<file path="src/rtl/cascade_slave_responder.sv">
// cascade_slave_responder
// Slave-side INTA sequencer for a cascaded 8259-style PIC. It counts the CPU
// interrupt-acknowledge pulses and samples the master's cascade code on the
// first pulse to decide whether this slave owns the acknowledge. If it does,
// it requests the ISR set and drives the vector byte(s) during the correct
// pulse(s). Define AEOI_EN to add the aeoi_flag input and the auto_eoi output,
// which pulse after the final INTA pulse so the ISR bit is cleared
// automatically.
module cascade_slave_responder #(
  parameter int TIMEOUT_CYCLES = 255
) (
  input  logic       clk,
  input  logic       reset,
  input  logic       inta_n,
  input  logic       sp_neg,
  input  logic       single_mode_flag,
  input  logic       mode_8086,
  input  logic [2:0] my_slave_id,
  input  logic [2:0] cascading_lines,
  input  logic       int_pending,
  input  logic [2:0] int_level,
  input  logic [7:0] icw2,
  input  logic [2:0] icw1_addr,
  output logic [7:0] data_out,
  output logic       data_drive,
  output logic       isr_set,
  output logic [2:0] isr_level,
`ifdef AEOI_EN
  input  logic       aeoi_flag,
  output logic       auto_eoi,
`endif
  output logic       selected
);

  typedef enum logic [2:0] {
    IDLE,
    P1,
    G1,
    P2,
    G2,
    P3
  } state_t;

  // The gap counter reaches this value on the last idle clock that is allowed.
  localparam logic [15:0] GapLast = 16'(TIMEOUT_CYCLES - 1);

  state_t      state_q;
  logic        intaNPrev_q;
  logic        pend_q;
  logic        mode_q;
  logic [15:0] gapCount_q;
  logic [7:0]  dataOut_q;
  logic        dataDrive_q;
  logic        isrSet_q;
  logic [2:0]  isrLevel_q;
  logic        selected_q;
`ifdef AEOI_EN
  logic        autoEoi_q;
`endif

  logic fall;
  logic rise;
  logic inert;
  logic idMatch;

  assign fall    = intaNPrev_q & ~inta_n;
  assign rise    = ~intaNPrev_q & inta_n;
  assign inert   = sp_neg | single_mode_flag;
  assign idMatch = (cascading_lines == my_slave_id);

  // Registered copy of the strobe; resets high so no edge is seen out of reset.
  always_ff @(posedge clk or posedge reset) begin
    if (reset) begin
      intaNPrev_q <= 1'b1;
    end else begin
      intaNPrev_q <= inta_n;
    end
  end

  // Acknowledge sequencer: pulse/gap tracking, ownership decision, vector drive.
  always_ff @(posedge clk or posedge reset) begin
    if (reset) begin
      state_q     <= IDLE;
      pend_q      <= 1'b0;
      mode_q      <= 1'b0;
      gapCount_q  <= 16'd0;
      dataOut_q   <= 8'h00;
      dataDrive_q <= 1'b0;
      isrSet_q    <= 1'b0;
      isrLevel_q  <= 3'd0;
      selected_q  <= 1'b0;
`ifdef AEOI_EN
      autoEoi_q   <= 1'b0;
`endif
    end else begin
      isrSet_q <= 1'b0;
`ifdef AEOI_EN
      autoEoi_q <= 1'b0;
`endif
      if (inert) begin
        state_q     <= IDLE;
        pend_q      <= 1'b0;
        mode_q      <= 1'b0;
        gapCount_q  <= 16'd0;
        dataOut_q   <= 8'h00;
        dataDrive_q <= 1'b0;
        isrLevel_q  <= 3'd0;
        selected_q  <= 1'b0;
      end else begin
        case (state_q)
          IDLE: begin
            dataOut_q   <= 8'h00;
            dataDrive_q <= 1'b0;
            selected_q  <= 1'b0;
            if (fall) begin
              state_q    <= P1;
              isrLevel_q <= int_level;
              pend_q     <= int_pending;
              mode_q     <= mode_8086;
            end
          end
          P1: begin
            if (rise) begin
              state_q    <= G1;
              gapCount_q <= 16'd0;
              selected_q <= pend_q & idMatch;
              isrSet_q   <= pend_q & idMatch;
            end
          end
          G1: begin
            if (fall) begin
              state_q     <= P2;
              dataDrive_q <= selected_q;
              if (!selected_q) begin
                dataOut_q <= 8'h00;
              end else if (mode_q) begin
                dataOut_q <= {icw2[7:3], isrLevel_q};
              end else begin
                dataOut_q <= {icw1_addr, isrLevel_q, 2'b00};
              end
            end else if (gapCount_q == GapLast) begin
              state_q    <= IDLE;
              selected_q <= 1'b0;
            end else begin
              gapCount_q <= gapCount_q + 16'd1;
            end
          end
          P2: begin
            if (rise) begin
              dataOut_q   <= 8'h00;
              dataDrive_q <= 1'b0;
              if (mode_q) begin
                state_q    <= IDLE;
                selected_q <= 1'b0;
`ifdef AEOI_EN
                autoEoi_q  <= selected_q & aeoi_flag;
`endif
              end else begin
                state_q    <= G2;
                gapCount_q <= 16'd0;
              end
            end
          end
          G2: begin
            if (fall) begin
              state_q     <= P3;
              dataDrive_q <= selected_q & ~mode_q;
              dataOut_q   <= (selected_q & ~mode_q) ? icw2 : 8'h00;
            end else if (gapCount_q == GapLast) begin
              state_q    <= IDLE;
              selected_q <= 1'b0;
            end else begin
              gapCount_q <= gapCount_q + 16'd1;
            end
          end
          P3: begin
            if (rise) begin
              state_q     <= IDLE;
              dataOut_q   <= 8'h00;
              dataDrive_q <= 1'b0;
              selected_q  <= 1'b0;
`ifdef AEOI_EN
              autoEoi_q   <= selected_q & aeoi_flag;
`endif
            end
          end
          default: begin
            state_q     <= IDLE;
            dataOut_q   <= 8'h00;
            dataDrive_q <= 1'b0;
            selected_q  <= 1'b0;
          end
        endcase
      end
    end
  end

  assign data_out   = dataOut_q;
  assign data_drive = dataDrive_q;
  assign isr_set    = isrSet_q;
  assign isr_level  = isrLevel_q;
  assign selected   = selected_q;
`ifdef AEOI_EN
  assign auto_eoi   = autoEoi_q;
`endif

endmodule

</file>
<file path="config.mk">
export PLATFORM = ihp-sg13g2
export DESIGN_NAME = cascade_slave_responder
export DESIGN_NICKNAME = d
export VERILOG_FILES = /design/src/rtl/cascade_slave_responder.sv
export SDC_FILE = /design/constraint.sdc
export NUM_CORES = 1
export LEC_CHECK = 0
export ABC_AREA = 1
export BUFFER_PORTS_ARGS = -buffer_cell sg13g2_buf_1
export CAP_MARGIN = 20
export CORE_ASPECT_RATIO = 0.75
export CORE_MARGIN = 18
export CORE_UTILIZATION = 40
export DETAILED_ROUTE_END_ITERATION = 10
export PLACE_DENSITY = 0.69
export SLEW_MARGIN = 40
export SYNTH_ARGS = -nofsm -noshare
export SYNTH_HDL_FRONTEND = slang
export SYNTH_SLANG_ARGS = --single-unit
</file>
<file path="constraint.sdc">
create_clock -name clk -period 1.6 [get_ports clk]
set_input_delay 0.16 -clock clk [delete_from_list [all_inputs] [get_ports clk]]
set_output_delay 0.16 -clock clk [all_outputs]
set_load 0.02 [all_outputs]
</file>
<file path="ihp-sg13g2_excerpts/config.mk">
# From ihp-sg13g2/config.mk (excerpt)
# A value set with ?= is a default, which the design's own settings replace.
export DONT_USE_CELLS += \
sg13g2_lgcp_1 \
sg13g2_sighold \
sg13g2_slgcp_1 \
sg13g2_dfrbp_2
export MIN_ROUTING_LAYER    ?= Metal2
export MAX_ROUTING_LAYER    ?= Metal5
</file>
<file path="ihp-sg13g2_excerpts/tech.lef">
# From ihp-sg13g2/lef/sg13g2_tech.lef (excerpt)
LAYER Metal2
  TYPE ROUTING ;
  DIRECTION VERTICAL ;
  PITCH 0.48 ;
  WIDTH 0.20 ;
END Metal2
LAYER Metal3
  TYPE ROUTING ;
  DIRECTION HORIZONTAL ;
  PITCH 0.42 ;
  WIDTH 0.20 ;
END Metal3
LAYER Metal4
  TYPE ROUTING ;
  DIRECTION VERTICAL ;
  PITCH 0.48 ;
  WIDTH 0.20 ;
END Metal4
LAYER Metal5
  TYPE ROUTING ;
  DIRECTION HORIZONTAL ;
  PITCH 0.42 ;
  WIDTH 0.20 ;
END Metal5
# From ihp-sg13g2/lef/sg13g2_stdcell.lef (excerpt)
SITE CoreSite
  CLASS CORE ;
  SIZE 0.48 BY 3.78 ;
END CoreSite
</file>
<file path="ihp-sg13g2_excerpts/setRC.tcl">
# From ihp-sg13g2/setRC.tcl (excerpt)
# kohm/um and pF/um, for estimates until the routed wires are extracted.
set_layer_rc -layer Metal2 -resistance 2.53519E-03 -capacitance 1.69121E-04
set_layer_rc -layer Metal3 -resistance 1.54329E-03 -capacitance 1.82832E-04
set_layer_rc -layer Metal4 -resistance 6.31424E-04 -capacitance 1.66454E-04
set_layer_rc -layer Metal5 -resistance 6.84051E-04 -capacitance 8.57431E-05
set_wire_rc -signal -resistance 2.07259E-03 -capacitance 1.73072E-04
set_wire_rc -clock -resistance 2.48603E-03 -capacitance 1.44812E-04
</file>
<file path="ihp-sg13g2_excerpts/cells.lib">
/* An excerpt, not the whole library; the values are those that the flow read. It holds, for a
   selection of cell families, the type with the most instances after synthesis (run 1). Some cells
   of the worst setup path after layout (run 1) are included. Some of that path's arcs have their
   delay table, in full. The other tables are samples, cut to their first index points. Other cells,
   attributes and tables are omitted. */
/* ihp-sg13g2/lib/sg13g2_stdcell_typ_1p20V_25C.lib */
library (sg13g2_stdcell_typ_1p20V_25C) {
  delay_model : table_lookup;
  capacitive_load_unit (1,pf);
  leakage_power_unit : "1pW";
  time_unit : "1ns";
  voltage_unit : "1V";
  nom_temperature : 25;
  nom_voltage : 1.2;
  operating_conditions (sg13g2_stdcell_typ_1p20V_25C) {
    process : 1;
    temperature : 25;
    voltage : 1.2;
  }
  lu_table_template (TIMING_DELAY_7x7ds1) {
    variable_1 : input_net_transition;
    variable_2 : total_output_net_capacitance;
  }
  power_lut_template (passive_POWER_7x1ds1) {
    variable_1 : input_transition_time;
  }
  cell (sg13g2_buf_1) {
    area : 7.2576;
    pin (X) {
      direction : "output";
      function : "A";
      timing () {
        related_pin : "A";
        timing_sense : positive_unate;
        timing_type : combinational;
        cell_rise (TIMING_DELAY_7x7ds1) {
          index_1 ("0.0186, 0.0966, 0.174, 0.3294, 0.6408, 1.263, 2.5074");
          index_2 ("0.001, 0.0234, 0.039, 0.0648, 0.108, 0.18, 0.3");
          values ( \
            "0.0497009, 0.115315, 0.158891, 0.230819, 0.350969, 0.551218, 0.884669", \
            "0.0829743, 0.149228, 0.192875, 0.26469, 0.385024, 0.585176, 0.91895", \
            "0.103788, 0.170779, 0.214343, 0.286279, 0.406452, 0.606907, 0.940268", \
            "0.132908, 0.202704, 0.246186, 0.317797, 0.437829, 0.63809, 0.971759", \
            "0.172056, 0.249008, 0.292117, 0.363637, 0.483223, 0.683356, 1.01661", \
            "0.224761, 0.315172, 0.358203, 0.429152, 0.5489, 0.747993, 1.08054", \
            "0.295565, 0.406667, 0.45348, 0.525325, 0.64542, 0.845755, 1.1786" \
          );
        }
      }
    }
    pin (A) {
      direction : "input";
      capacitance : 0.00226339;
    }
  }
  cell (sg13g2_dfrbpq_1) {
    area : 48.9888;
    cell_leakage_power : 510.516;
    pin (Q) {
      direction : "output";
      function : "IQ";
    }
    pin (CLK) {
      direction : "input";
      capacitance : 0.00276968;
      internal_power () {
        rise_power (passive_POWER_7x1ds1) {
          index_1 ("0.0186, 0.0966, 0.174");
          values ( \
            "0.0110468, 0.0106605, 0.0106869" \
          );
        }
      }
    }
    pin (D) {
      direction : "input";
      capacitance : 0.00141962;
    }
    pin (RESET_B) {
      direction : "input";
      capacitance : 0.00508666;
    }
    ff (IQ,IQN) {
      clear : "RESET_B'";
      clocked_on : "CLK";
      next_state : "D";
    }
  }
  cell (sg13g2_inv_1) {
    area : 5.4432;
    cell_leakage_power : 63.0032;
    pin (Y) {
      direction : "output";
      function : "!(A)";
    }
    pin (A) {
      direction : "input";
      capacitance : 0.00286745;
    }
  }
  cell (sg13g2_nand2_1) {
    area : 7.2576;
    cell_leakage_power : 81.2456;
    pin (Y) {
      direction : "output";
      function : "!(A*B)";
    }
    pin (A) {
      direction : "input";
      capacitance : 0.00288593;
    }
    pin (B) {
      direction : "input";
      capacitance : 0.00297812;
    }
  }
  cell (sg13g2_nor3_2) {
    area : 16.3296;
    pin (Y) {
      direction : "output";
      function : "!(A+B+C)";
      timing () {
        related_pin : "C";
        timing_sense : negative_unate;
        timing_type : combinational;
        cell_rise (TIMING_DELAY_7x7ds1) {
          index_1 ("0.0186, 0.0966, 0.174, 0.3294, 0.6408, 1.263, 2.5074");
          index_2 ("0.001, 0.0468, 0.078, 0.1296, 0.216, 0.36, 0.6");
          values ( \
            "0.0462979, 0.253526, 0.390759, 0.617562, 0.997037, 1.62928, 2.68308", \
            "0.0695274, 0.282839, 0.420789, 0.648393, 1.02916, 1.66096, 2.71514", \
            "0.0837911, 0.313448, 0.451341, 0.678827, 1.05892, 1.69223, 2.74592", \
            "0.103388, 0.372808, 0.514885, 0.74282, 1.1224, 1.75539, 2.80949", \
            "0.131708, 0.469908, 0.631673, 0.872589, 1.25616, 1.88833, 2.94145", \
            "0.171893, 0.606864, 0.806901, 1.08925, 1.50625, 2.1514, 3.20189", \
            "0.229713, 0.794729, 1.05377, 1.40776, 1.91268, 2.63493, 3.73142" \
          );
        }
      }
    }
    pin (A) {
      direction : "input";
      capacitance : 0.00575969;
    }
    pin (B) {
      direction : "input";
      capacitance : 0.0057518;
    }
    pin (C) {
      direction : "input";
      capacitance : 0.00557185;
    }
  }
}
</file>
### After elaboration in Yosys (flattened, before gate mapping)

Cells that the tools add are included.

* add/sub/neg operators: 1
* eq/ne operators: 20
* muxes and demuxes: 49
* bitwise gates (word level): 8
* reductions and logical operators: 11

Operators with widths (count)
* 16-bit two-way mux: 6
* 8-bit two-way mux: 7
* 16-bit one-hot mux with 3 select lines: 1
* 3-bit two-way mux: 12
* 8-bit one-hot mux with 4 select lines: 1
* 3-bit inequality test (second input constant): 9
* 1-bit two-way mux: 19
* 3-bit one-hot mux with 6 select lines: 1
* 16-bit by 1-bit adder with 16-bit output (second input constant): 1
* 16-bit by 8-bit equality test with 1-bit output (second input constant): 1
* 6-bit AND reduction: 2
* 1-bit one-hot mux with 4 select lines: 2
* 4-bit AND reduction: 2
* 3-bit by 2-bit equality test with 1-bit output (second input constant): 2
* 3-bit equality test (second input constant): 2
* 3-bit by 1-bit inequality test with 1-bit output (second input constant): 2
* 1-bit bitwise AND: 4
* 2-bit nonzero test: 2
* 4-bit nonzero test: 1
* 2-bit OR reduction: 2
* 3-bit by 1-bit equality test with 1-bit output (second input constant): 1
* 3-bit equality test: 1
* 3-bit zero test: 1
* 3-bit by 2-bit inequality test with 1-bit output (second input constant): 1
* other kinds (4): 6

* register bits after elaboration: 36
* output and inout port bits: 14

### Logic depth before layout (Yosys ltp)

Gate-level depths: netlist (run 1).

* depth in word-level cells: 6
* depth in mapped cells: 11

### Worst setup path before layout (run 1)

OpenSTA, ideal clock, no wires.

* path type: flip-flop to flip-flop
* start: register state_q[2]
* end: register gapCount_q[14]
* setup time: 125 ps
* data arrival time: 997 ps
* required time: 1475 ps
* setup slack: 478 ps
* cell stages (with the launch flop): 10
* path buffers: 1
* path through: dfrbpq_1 -> inv_4 -> nor3_2 -> nor2_2 -> nor2_2 -> nand2_2 -> and2_2 -> a21oi_2 -> buf_8 -> a22oi_1

* word-level cells in the longest chain between the ends: 4
* elaborated cells between the ends (all ways): 14

Ends and longest elaborated chain
* start: declaration: line 47 `state_t state_q;`
* start signal: assignment: line 83 `state_q <= IDLE;`
* start signal: assignment: line 101 `state_q <= IDLE;`
* start signal: assignment: line 116 `state_q <= P1;`
* 3-bit equality test / 3-bit by 2-bit equality test with 1-bit output (equally long branches): line 110 `case (state_q)`
* 2-bit OR reduction (no source line)
* 3-bit inequality test (no source line), or another cell as far along
* 6-bit AND reduction (no source line) / 16-bit two-way mux (equally long branches)
* end signal: assignment: line 145 `gapCount_q <= gapCount_q + 16'd1;`
* end signal: assignment: line 173 `gapCount_q <= gapCount_q + 16'd1;`
* end: declaration: line 51 `logic [15:0] gapCount_q;`

Several ways; a longest one is shown, not always the timed one.
A chain may end at the register's enable or synchronous reset.

### Worst setup path after layout (run 1)

* start: register state_q[2]
* end: register gapCount_q[15]

The elaborated chain is that of the path after synthesis.

### Cells and area after synthesis (run 1), for the excerpt's cell types

Instances and area
* nand2_1: count 41, total area 297.6 µm²
* dfrbpq_1: count 36, total area 1763.6 µm²
* inv_1: count 30, total area 163.3 µm²
* nor3_2: count 2, total area 32.7 µm²
* other types (25): count 138, total area 1382.2 µm²
* all cells: count 247, total area 3639.3 µm²

### Worst setup path after layout (run 1), arc by arc

Extracted parasitics: loads include the wires, and delays are computed at the effective capacitance, not at the whole load.

* path type: flip-flop to flip-flop
* clock arrival at the launching flip-flop: 0.2207 ns

Arcs
* dfrbpq_1: pins CLK->Q, edge in and out rise->rise, input wire delay 0.0000 ns, input slew 0.0410 ns, fanout 6, output load 0.0384 pF, cell delay 0.2741 ns, output arrival 0.4947 ns
* inv_4: pins A->Y, edge in and out rise->fall, input wire delay 0.0003 ns, input slew 0.1608 ns, fanout 2, output load 0.0096 pF, cell delay 0.0485 ns, output arrival 0.5435 ns
* nor3_2: pins C->Y, edge in and out fall->rise, input wire delay 0.0000 ns, input slew 0.0345 ns, fanout 3, output load 0.0184 pF, cell delay 0.1300 ns, output arrival 0.6736 ns
* nor2_2: pins A->Y, edge in and out rise->fall, input wire delay 0.0003 ns, input slew 0.1487 ns, fanout 3, output load 0.0130 pF, cell delay 0.0864 ns, output arrival 0.7603 ns
* nor2_2: pins B->Y, edge in and out fall->rise, input wire delay 0.0001 ns, input slew 0.0546 ns, fanout 1, output load 0.0073 pF, cell delay 0.0616 ns, output arrival 0.8220 ns
* nand2_2: pins B->Y, edge in and out rise->fall, input wire delay 0.0001 ns, input slew 0.0525 ns, fanout 2, output load 0.0103 pF, cell delay 0.0653 ns, output arrival 0.8874 ns
* and2_2: pins A->X, edge in and out fall->fall, input wire delay 0.0001 ns, input slew 0.0471 ns, fanout 2, output load 0.0107 pF, cell delay 0.0973 ns, output arrival 0.9848 ns
* a21oi_2: pins A1->Y, edge in and out fall->rise, input wire delay 0.0001 ns, input slew 0.0328 ns, fanout 6, output load 0.0336 pF, cell delay 0.1448 ns, output arrival 1.1297 ns
* buf_1: pins A->X, edge in and out rise->rise, input wire delay 0.0003 ns, input slew 0.1608 ns, fanout 8, output load 0.0381 pF, cell delay 0.2077 ns, output arrival 1.3378 ns
* nand2_1: pins B->Y, edge in and out rise->fall, input wire delay 0.0005 ns, input slew 0.1609 ns, fanout 1, output load 0.0042 pF, cell delay 0.0887 ns, output arrival 1.4270 ns
* nand2_1: pins A->Y, edge in and out fall->rise, input wire delay 0.0000 ns, input slew 0.0515 ns, fanout 1, output load 0.0036 pF, cell delay 0.0400 ns, output arrival 1.4670 ns
* nand2_1: pins A->Y, edge in and out rise->fall, input wire delay 0.0000 ns, input slew 0.0308 ns, fanout 1, output load 0.0018 pF, cell delay 0.0370 ns, output arrival 1.5041 ns

* data arrival time: 1.5041 ns
* required time: 1.7057 ns
* setup slack: 0.2016 ns

==> impl_results.md, run 1 <==
* Residual DRC at 0
* Leak at 0.2963 uW
* Hold_ws at 87.52 ps
* Period minus WS final at 1398 ps
* Setup Buffers After CTS at 0
* Wire length on Metal3 at 3052 um
* Layout area overhead at 12.61%
* Layout cell share with drive strength beyond 1 at 14.33%
* All-Layer GR Usage at 5.436%
* RSZ-0062 raised after global routing: false
* Register area share after synthesis at 48.46%
* Synthesized flop and latch total at 36
* Global-route wire length before repair at 10610 um
* Post-Syn Area at 0.003640 mm^2
* Antenna Cells at 0
* Worst-Margin Slew at 245.0 ps
* Final std cells w/o fill at 307
* Setup TNS at 0 ps
* Design area at 0.004099 mm^2
* Root Buffer: buf_4
* Die area at 0.01733 mm^2
* Max stage delay cell, worst path: dfrbpq_1
* Num CTS Buffers at 9
* Hold path depth at 2
* Clock power share at 22.4%
* Clock latency on the worst-skew pair at 220 ps
* Wl on Metal2 at 3356 um
* Initial Utilization at 41.90%
* Slew Viols, Final at 0
* IO Pins at 41
* Vias in the first global route at 1883
* TritonCTS clock tree: done
* Die extent in y at 118.6 um
* Core Util, Final at 47.18%
* Clk buf depth at 2
* Core ar. at 0.008687 mm^2
* Die width at 146.1 um
* Via/cell ratio at 5.691
* CP max stage delay at 270 ps
* Net Sw Frac at 18.08%
* Tcrit/Tclk final at 87.40%
* 1st-iter DRT viols at 65
* CTS H-tree lvls at 3
* FMAX at 715.1 MHz
* Via count at 1747
* WL final at 6463 um
* DP HPWL at 5250 um
* Worst min path class: primary input to register
* Slew margin rel. at 90.23%
* Largest net degree at the start of global routing at 9
* Critical path depth in cells at 11
* Worst Setup Path Type: register to register
* Worst endpoint data arrival time at 1500 ps
* Metal4 routed wirelength at 53 um
* Port buffer count at 40
* Post-CTS resize count at 0
* Crit-path most repeated cell: nand2_1
* Comb pwr share at 9.3%
* Endpoints failing setup at 0
* Worst EP required at 1710 ps
* Flop pwr share at 68.3%
* Most frequent cells in the layout: buf_1 (50), nand2_1 (41), dfrbpq_1 (36), inv_1 (34), o21ai_1 (27)
* Antenna Violating Nets Remaining at 0
* Syn nets at 274
* Yosys warnings at 1
* Maximum VDD drop at 0.004205 V
* P_int at 1525 uW
* Syn Area/Cell at 14.74 um^2
* Max-fanout violation count at 0
* Post-synth cell types at 29
* Hold Buf Count CTS at 0
* Nets at 332
* Max-Cap Viols at 0
* Worst-path clk slew at 40 ps
* Most common cell after layout, fill and taps aside: buf_1
* CP delay by family, top: simple AND/OR/NAND/NOR gates
* CP startpoint kind: register
* Routability cong. at 0.4946
* Placed Cells at 294
* DR pass1 iterations at 6
* Status: completed
* Pwr per Cell Area at 454.4 mW/mm^2
* Tapcell Cnt at 0
* CP endpoint kind: register
* Clock Skew at 4.227 ps
* Final hold vios at 0
* Routed length per instance at 21.05 um
* R2R cell count at 11
* Clk sinks at 36
* Syn Inst Count at 247
* Worst Path Buf+Inv at 2
* Sw Pwr at 336.8 uW
* Initial antenna violation count at 0
* Placed Area at 0.003946 mm^2
* CP max FO at 8
* Grt ovf at 0
* Worst-path cell chain: inv_4, nor3_2, nor2_2, nor2_2, nand2_2, and2_2, a21oi_2, buf_1, nand2_1, nand2_1, nand2_1
* Num rows at 21
[registers in the layout (all words and copies together) (netlist names)]
signal,flops
selected,1
mode_q,1
intaNPrev_q,1
isr_set,1
isr_level,3
pend_q,1
gapCount_q,16
state_q,3
data_out,8
data_drive,1
[metal layers]
layer / up-vias / share of wire [%] / global-route usage, %
Metal5: - / 0 / 0
Metal4: 0 / 0.82 / 0
Metal3: 11 / 47 / 9.459
Metal2: 776 / 52 / 12.68
Metal1: 960 / - / -
[power by group through the flow]
stage          sequential, uW  clock, uW  combinational [uW]
2_1_floorplan            1290          0                 127
3_3_place_gp             1290          0                 169
3_5_place_dp             1290          0                 172
4_1_cts                  1270        432                 174
5_1_grt                  1270        471                 196
6_report                 1270        417                 172
[stage by stage]
step	power, uW	setup WS [ps]
after detailed placement	1459	217.5
final	1862	201.6
after floorplan	1413	478.1
after CTS	1878	206.8
after global placement	1455	199.0
after global routing	1940	66.82
[cells by family after synthesis]
group | after synthesis | synth area share [%]
AOI/OAI and AO/OA | 53 | 14.90
xor gates and xnor gates | 3 | 1.197
buffers and inverters | 43 | 8.226
DFF | 36 | 48.46
and+or+nand+nor | 112 | 27.22
[layout make-up]
class,instances,area (um^2)
clock buffers,9,130.6
clock inverters,4,21.77
flip-flops and latches,36,1764
multi-input cells,168,1577
inverters,40,243.1
fillers,549,4589
repair buffers,50,362.9
[Yosys cell counts]
library cell | n | area share, %
nand2_1 | 41 | 8.2
dfrbpq_1 | 36 | 48
inv_1 | 30 | 4.5
o21ai_1 | 27 | 6.7
nor2_1 | 23 | 4.6
a22oi_1 | 10 | 3.0
nor2_2 | 9 | 2.7
inv_2 | 8 | 1.6
a21oi_1 | 7 | 1.7
nand3_1 | 7 | 1.7
nand2_2 | 6 | 1.8
a21oi_2 | 5 | 2.0
nand3b_1 | 5 | 1.7
nand4_1 | 5 | 1.5
nand2b_1 | 4 | 1.0
a21o_1 | 3 | 1.0
nor3_1 | 3 | 0.75
xor2_1 | 3 | 1.2
buf_8 | 2 | 1.3
inv_4 | 2 | 0.60
nor3_2 | 2 | 0.90
nor4_1 | 2 | 0.60
a221oi_1 | 1 | 0.40
and2_2 | 1 | 0.30
buf_2 | 1 | 0.25
nor2b_1 | 1 | 0.25
nor2b_2 | 1 | 0.35
nor4_2 | 1 | 0.60
or2_1 | 1 | 0.25
[worst paths after layout]
check                               start        endpoint  slack (ps)
hold reg to reg            gapCount_q[15]  gapCount_q[15]         290
hold / removal                     inta_n     intaNPrev_q          90
setup reg to reg               state_q[2]  gapCount_q[15]         200
setup / recovery               state_q[2]  gapCount_q[15]         200
max in group asynchronous           reset      state_q[1]         990
min in group asynchronous           reset    isr_level[2]         320
(Power assumes the default switching activity.)
==> run 2, diff against run 1 <==
GPL_TIMING_DRIVEN = 0   (was default)
SKIP_LAST_GASP = 1   (was default)
==> run 2 against run 1 <==
Clock-buffer cell count unchanged. Largest cell class unchanged. Global-route usage increased by 0.34 points. Highest routed layer unchanged. Register-to-register slack lost 60 ps. Die area stayed put. Core utilization rose by 0.84 points.
==> impl_results.md, run 2 (synthesis results as in run 1) <==
* Clk buf depth at 2
* 1st-iter DRT viols at 78
* Vias in the first global route at 1928
* Num CTS Buffers at 9
* DP HPWL at 5500 um
* Worst EP required at 1710 ps
* Grt ovf at 0
* Initial Utilization at 41.90%
* Antenna Cells at 0
* Layout cell share with drive strength beyond 1 at 16.72%
* Num rows at 21
* Worst endpoint data arrival time at 1570 ps
* CP startpoint kind: register
* Setup TNS at 0 ps
* Maximum VDD drop at 0.004180 V
* Hold path depth at 2
* Port buffer count at 40
* Initial antenna violation count at 0
* RSZ-0062 raised after global routing: true
* Routability cong. at 0.4944
* All-Layer GR Usage at 5.779%
* Max-Cap Viols at 0
* Largest net degree at the start of global routing at 9
* Most common cell after layout, fill and taps aside: buf_1
* Leak at 0.2987 uW
* Die extent in y at 118.6 um
* R2R cell count at 13
* Pwr per Cell Area at 452.8 mW/mm^2
* Antenna Violating Nets Remaining at 0
* Post-route setup slack at 139.7 ps
* Clk sinks at 36
* Setup Buffers After CTS at 0
* Final hold vios at 0
* Period minus WS final at 1460 ps
* Die width at 146.1 um
* IO Pins at 41
* Slew Viols, Final at 0
* CP endpoint kind: register
* Global-route wire length before repair at 11290 um
* Worst Setup Path Type: register to register
* Root Buffer: buf_4
* Nets at 336
* Core ar. at 0.008687 mm^2
* Worst slack, placed at -33.92 ps
* Via/cell ratio at 5.733
* DR pass1 iterations at 4
* Die area at 0.01733 mm^2
* Tcrit/Tclk final at 91.27%
* Worst min path class: primary input to register
* WL final at 6925 um
* Core Util, Final at 48.02%
* Worst-path clk slew at 40 ps
* CP max FO at 8
* Most frequent cells in the layout: buf_1 (47), nand2_1 (41), dfrbpq_1 (35), inv_1 (34), o21ai_1 (27)
* Status: completed
* Number of flip-flops in the largest register at 16
* CTS H-tree lvls at 3
* Tapcell Cnt at 0
* TritonCTS clock tree: done
* Routed length per instance at 22.27 um
* Via count at 1783
* Worst-Margin Slew at 252.4 ps
* Slew margin rel. at 89.93%
* Placed Area at 0.004010 mm^2
* Layout area overhead at 14.61%
* FMAX at 684.8 MHz
* Max-fanout violation count at 0
* Clock latency on the worst-skew pair at 220 ps
* Residual DRC at 0
* Final std cells w/o fill at 311
* Placed Cells at 298
* Register with the most flip-flops: gapCount_q
* Endpoints failing setup at 0
* Design area at 0.004171 mm^2
* Clock Skew at 5.037 ps
run 2: changes by cell type in the layout (fill, tap and decap cells not counted), sizes merged:
cell / previous run / this run
buf: 59 / 63
run 2: path summary, 6_finish.rpt:
kind	startpoint	to	slack [ps]
setup / recovery	state_q[0]	data_drive	140
hold reg to reg	data_out[4]	data_out[4]	290
setup reg to reg	state_q[0]	data_drive	140
min in group asynchronous	reset	mode_q	260
hold / removal	inta_n	intaNPrev_q	80
max in group asynchronous	reset	state_q[1]	760
run 2: final cells by class:
type	count	area [um^2]
fillers	529	4516
flip-flops and latches	36	1765
multi-input cells	168	1577
repair buffers	51	377.4
inverters	40	243.1
clock buffers	9	130.6
plain buffers	3	56.25
clock inverters	4	21.77
run 2: metrics by stage:
stage	hold WS [ps]	total power, uW
floorplan	210.8	1413
global placement	276.0	1462
detailed placement	278.1	1474
CTS	70.94	1900
global route	61.43	1967
finish	82.97	1889
run 2: worst max-delay path, stage by stage (launching register included):
cell	delay, ps
dfrbpq_1	230
inv_2	50
nor2_2	40
inv_1	60
nor2_1	70
o21ai_1	100
nand3b_1	160
buf_8	120
buf_2	110
nor2_2	80
inv_4	30
buf_2	120
a21oi_1	90
a21o_1	80
run 2: layer usage:
layer	track usage (%)	wire length (um)	part of all wire, %
Metal2	13.28	3498	51
Metal3	10.20	3315	48
Metal4	0	111	1.6
Metal5	0	0	0
run 2: what timing repair did:
action                     CTS  global route
pin swaps                    0             1
hold endpoints to repair     0             0
setup endpoints to repair    5            16
hold buffers                 0             0
gates resized for setup      2             3
run 2: where the power goes:
| group | switching, uW | internal [uW] | total [uW] |
|---|---|---|---|
| sequential | 20.7 | 1250 | 1270 |
| clock | 213 | 213 | 427 |
| combinational | 117 | 73.2 | 190 |
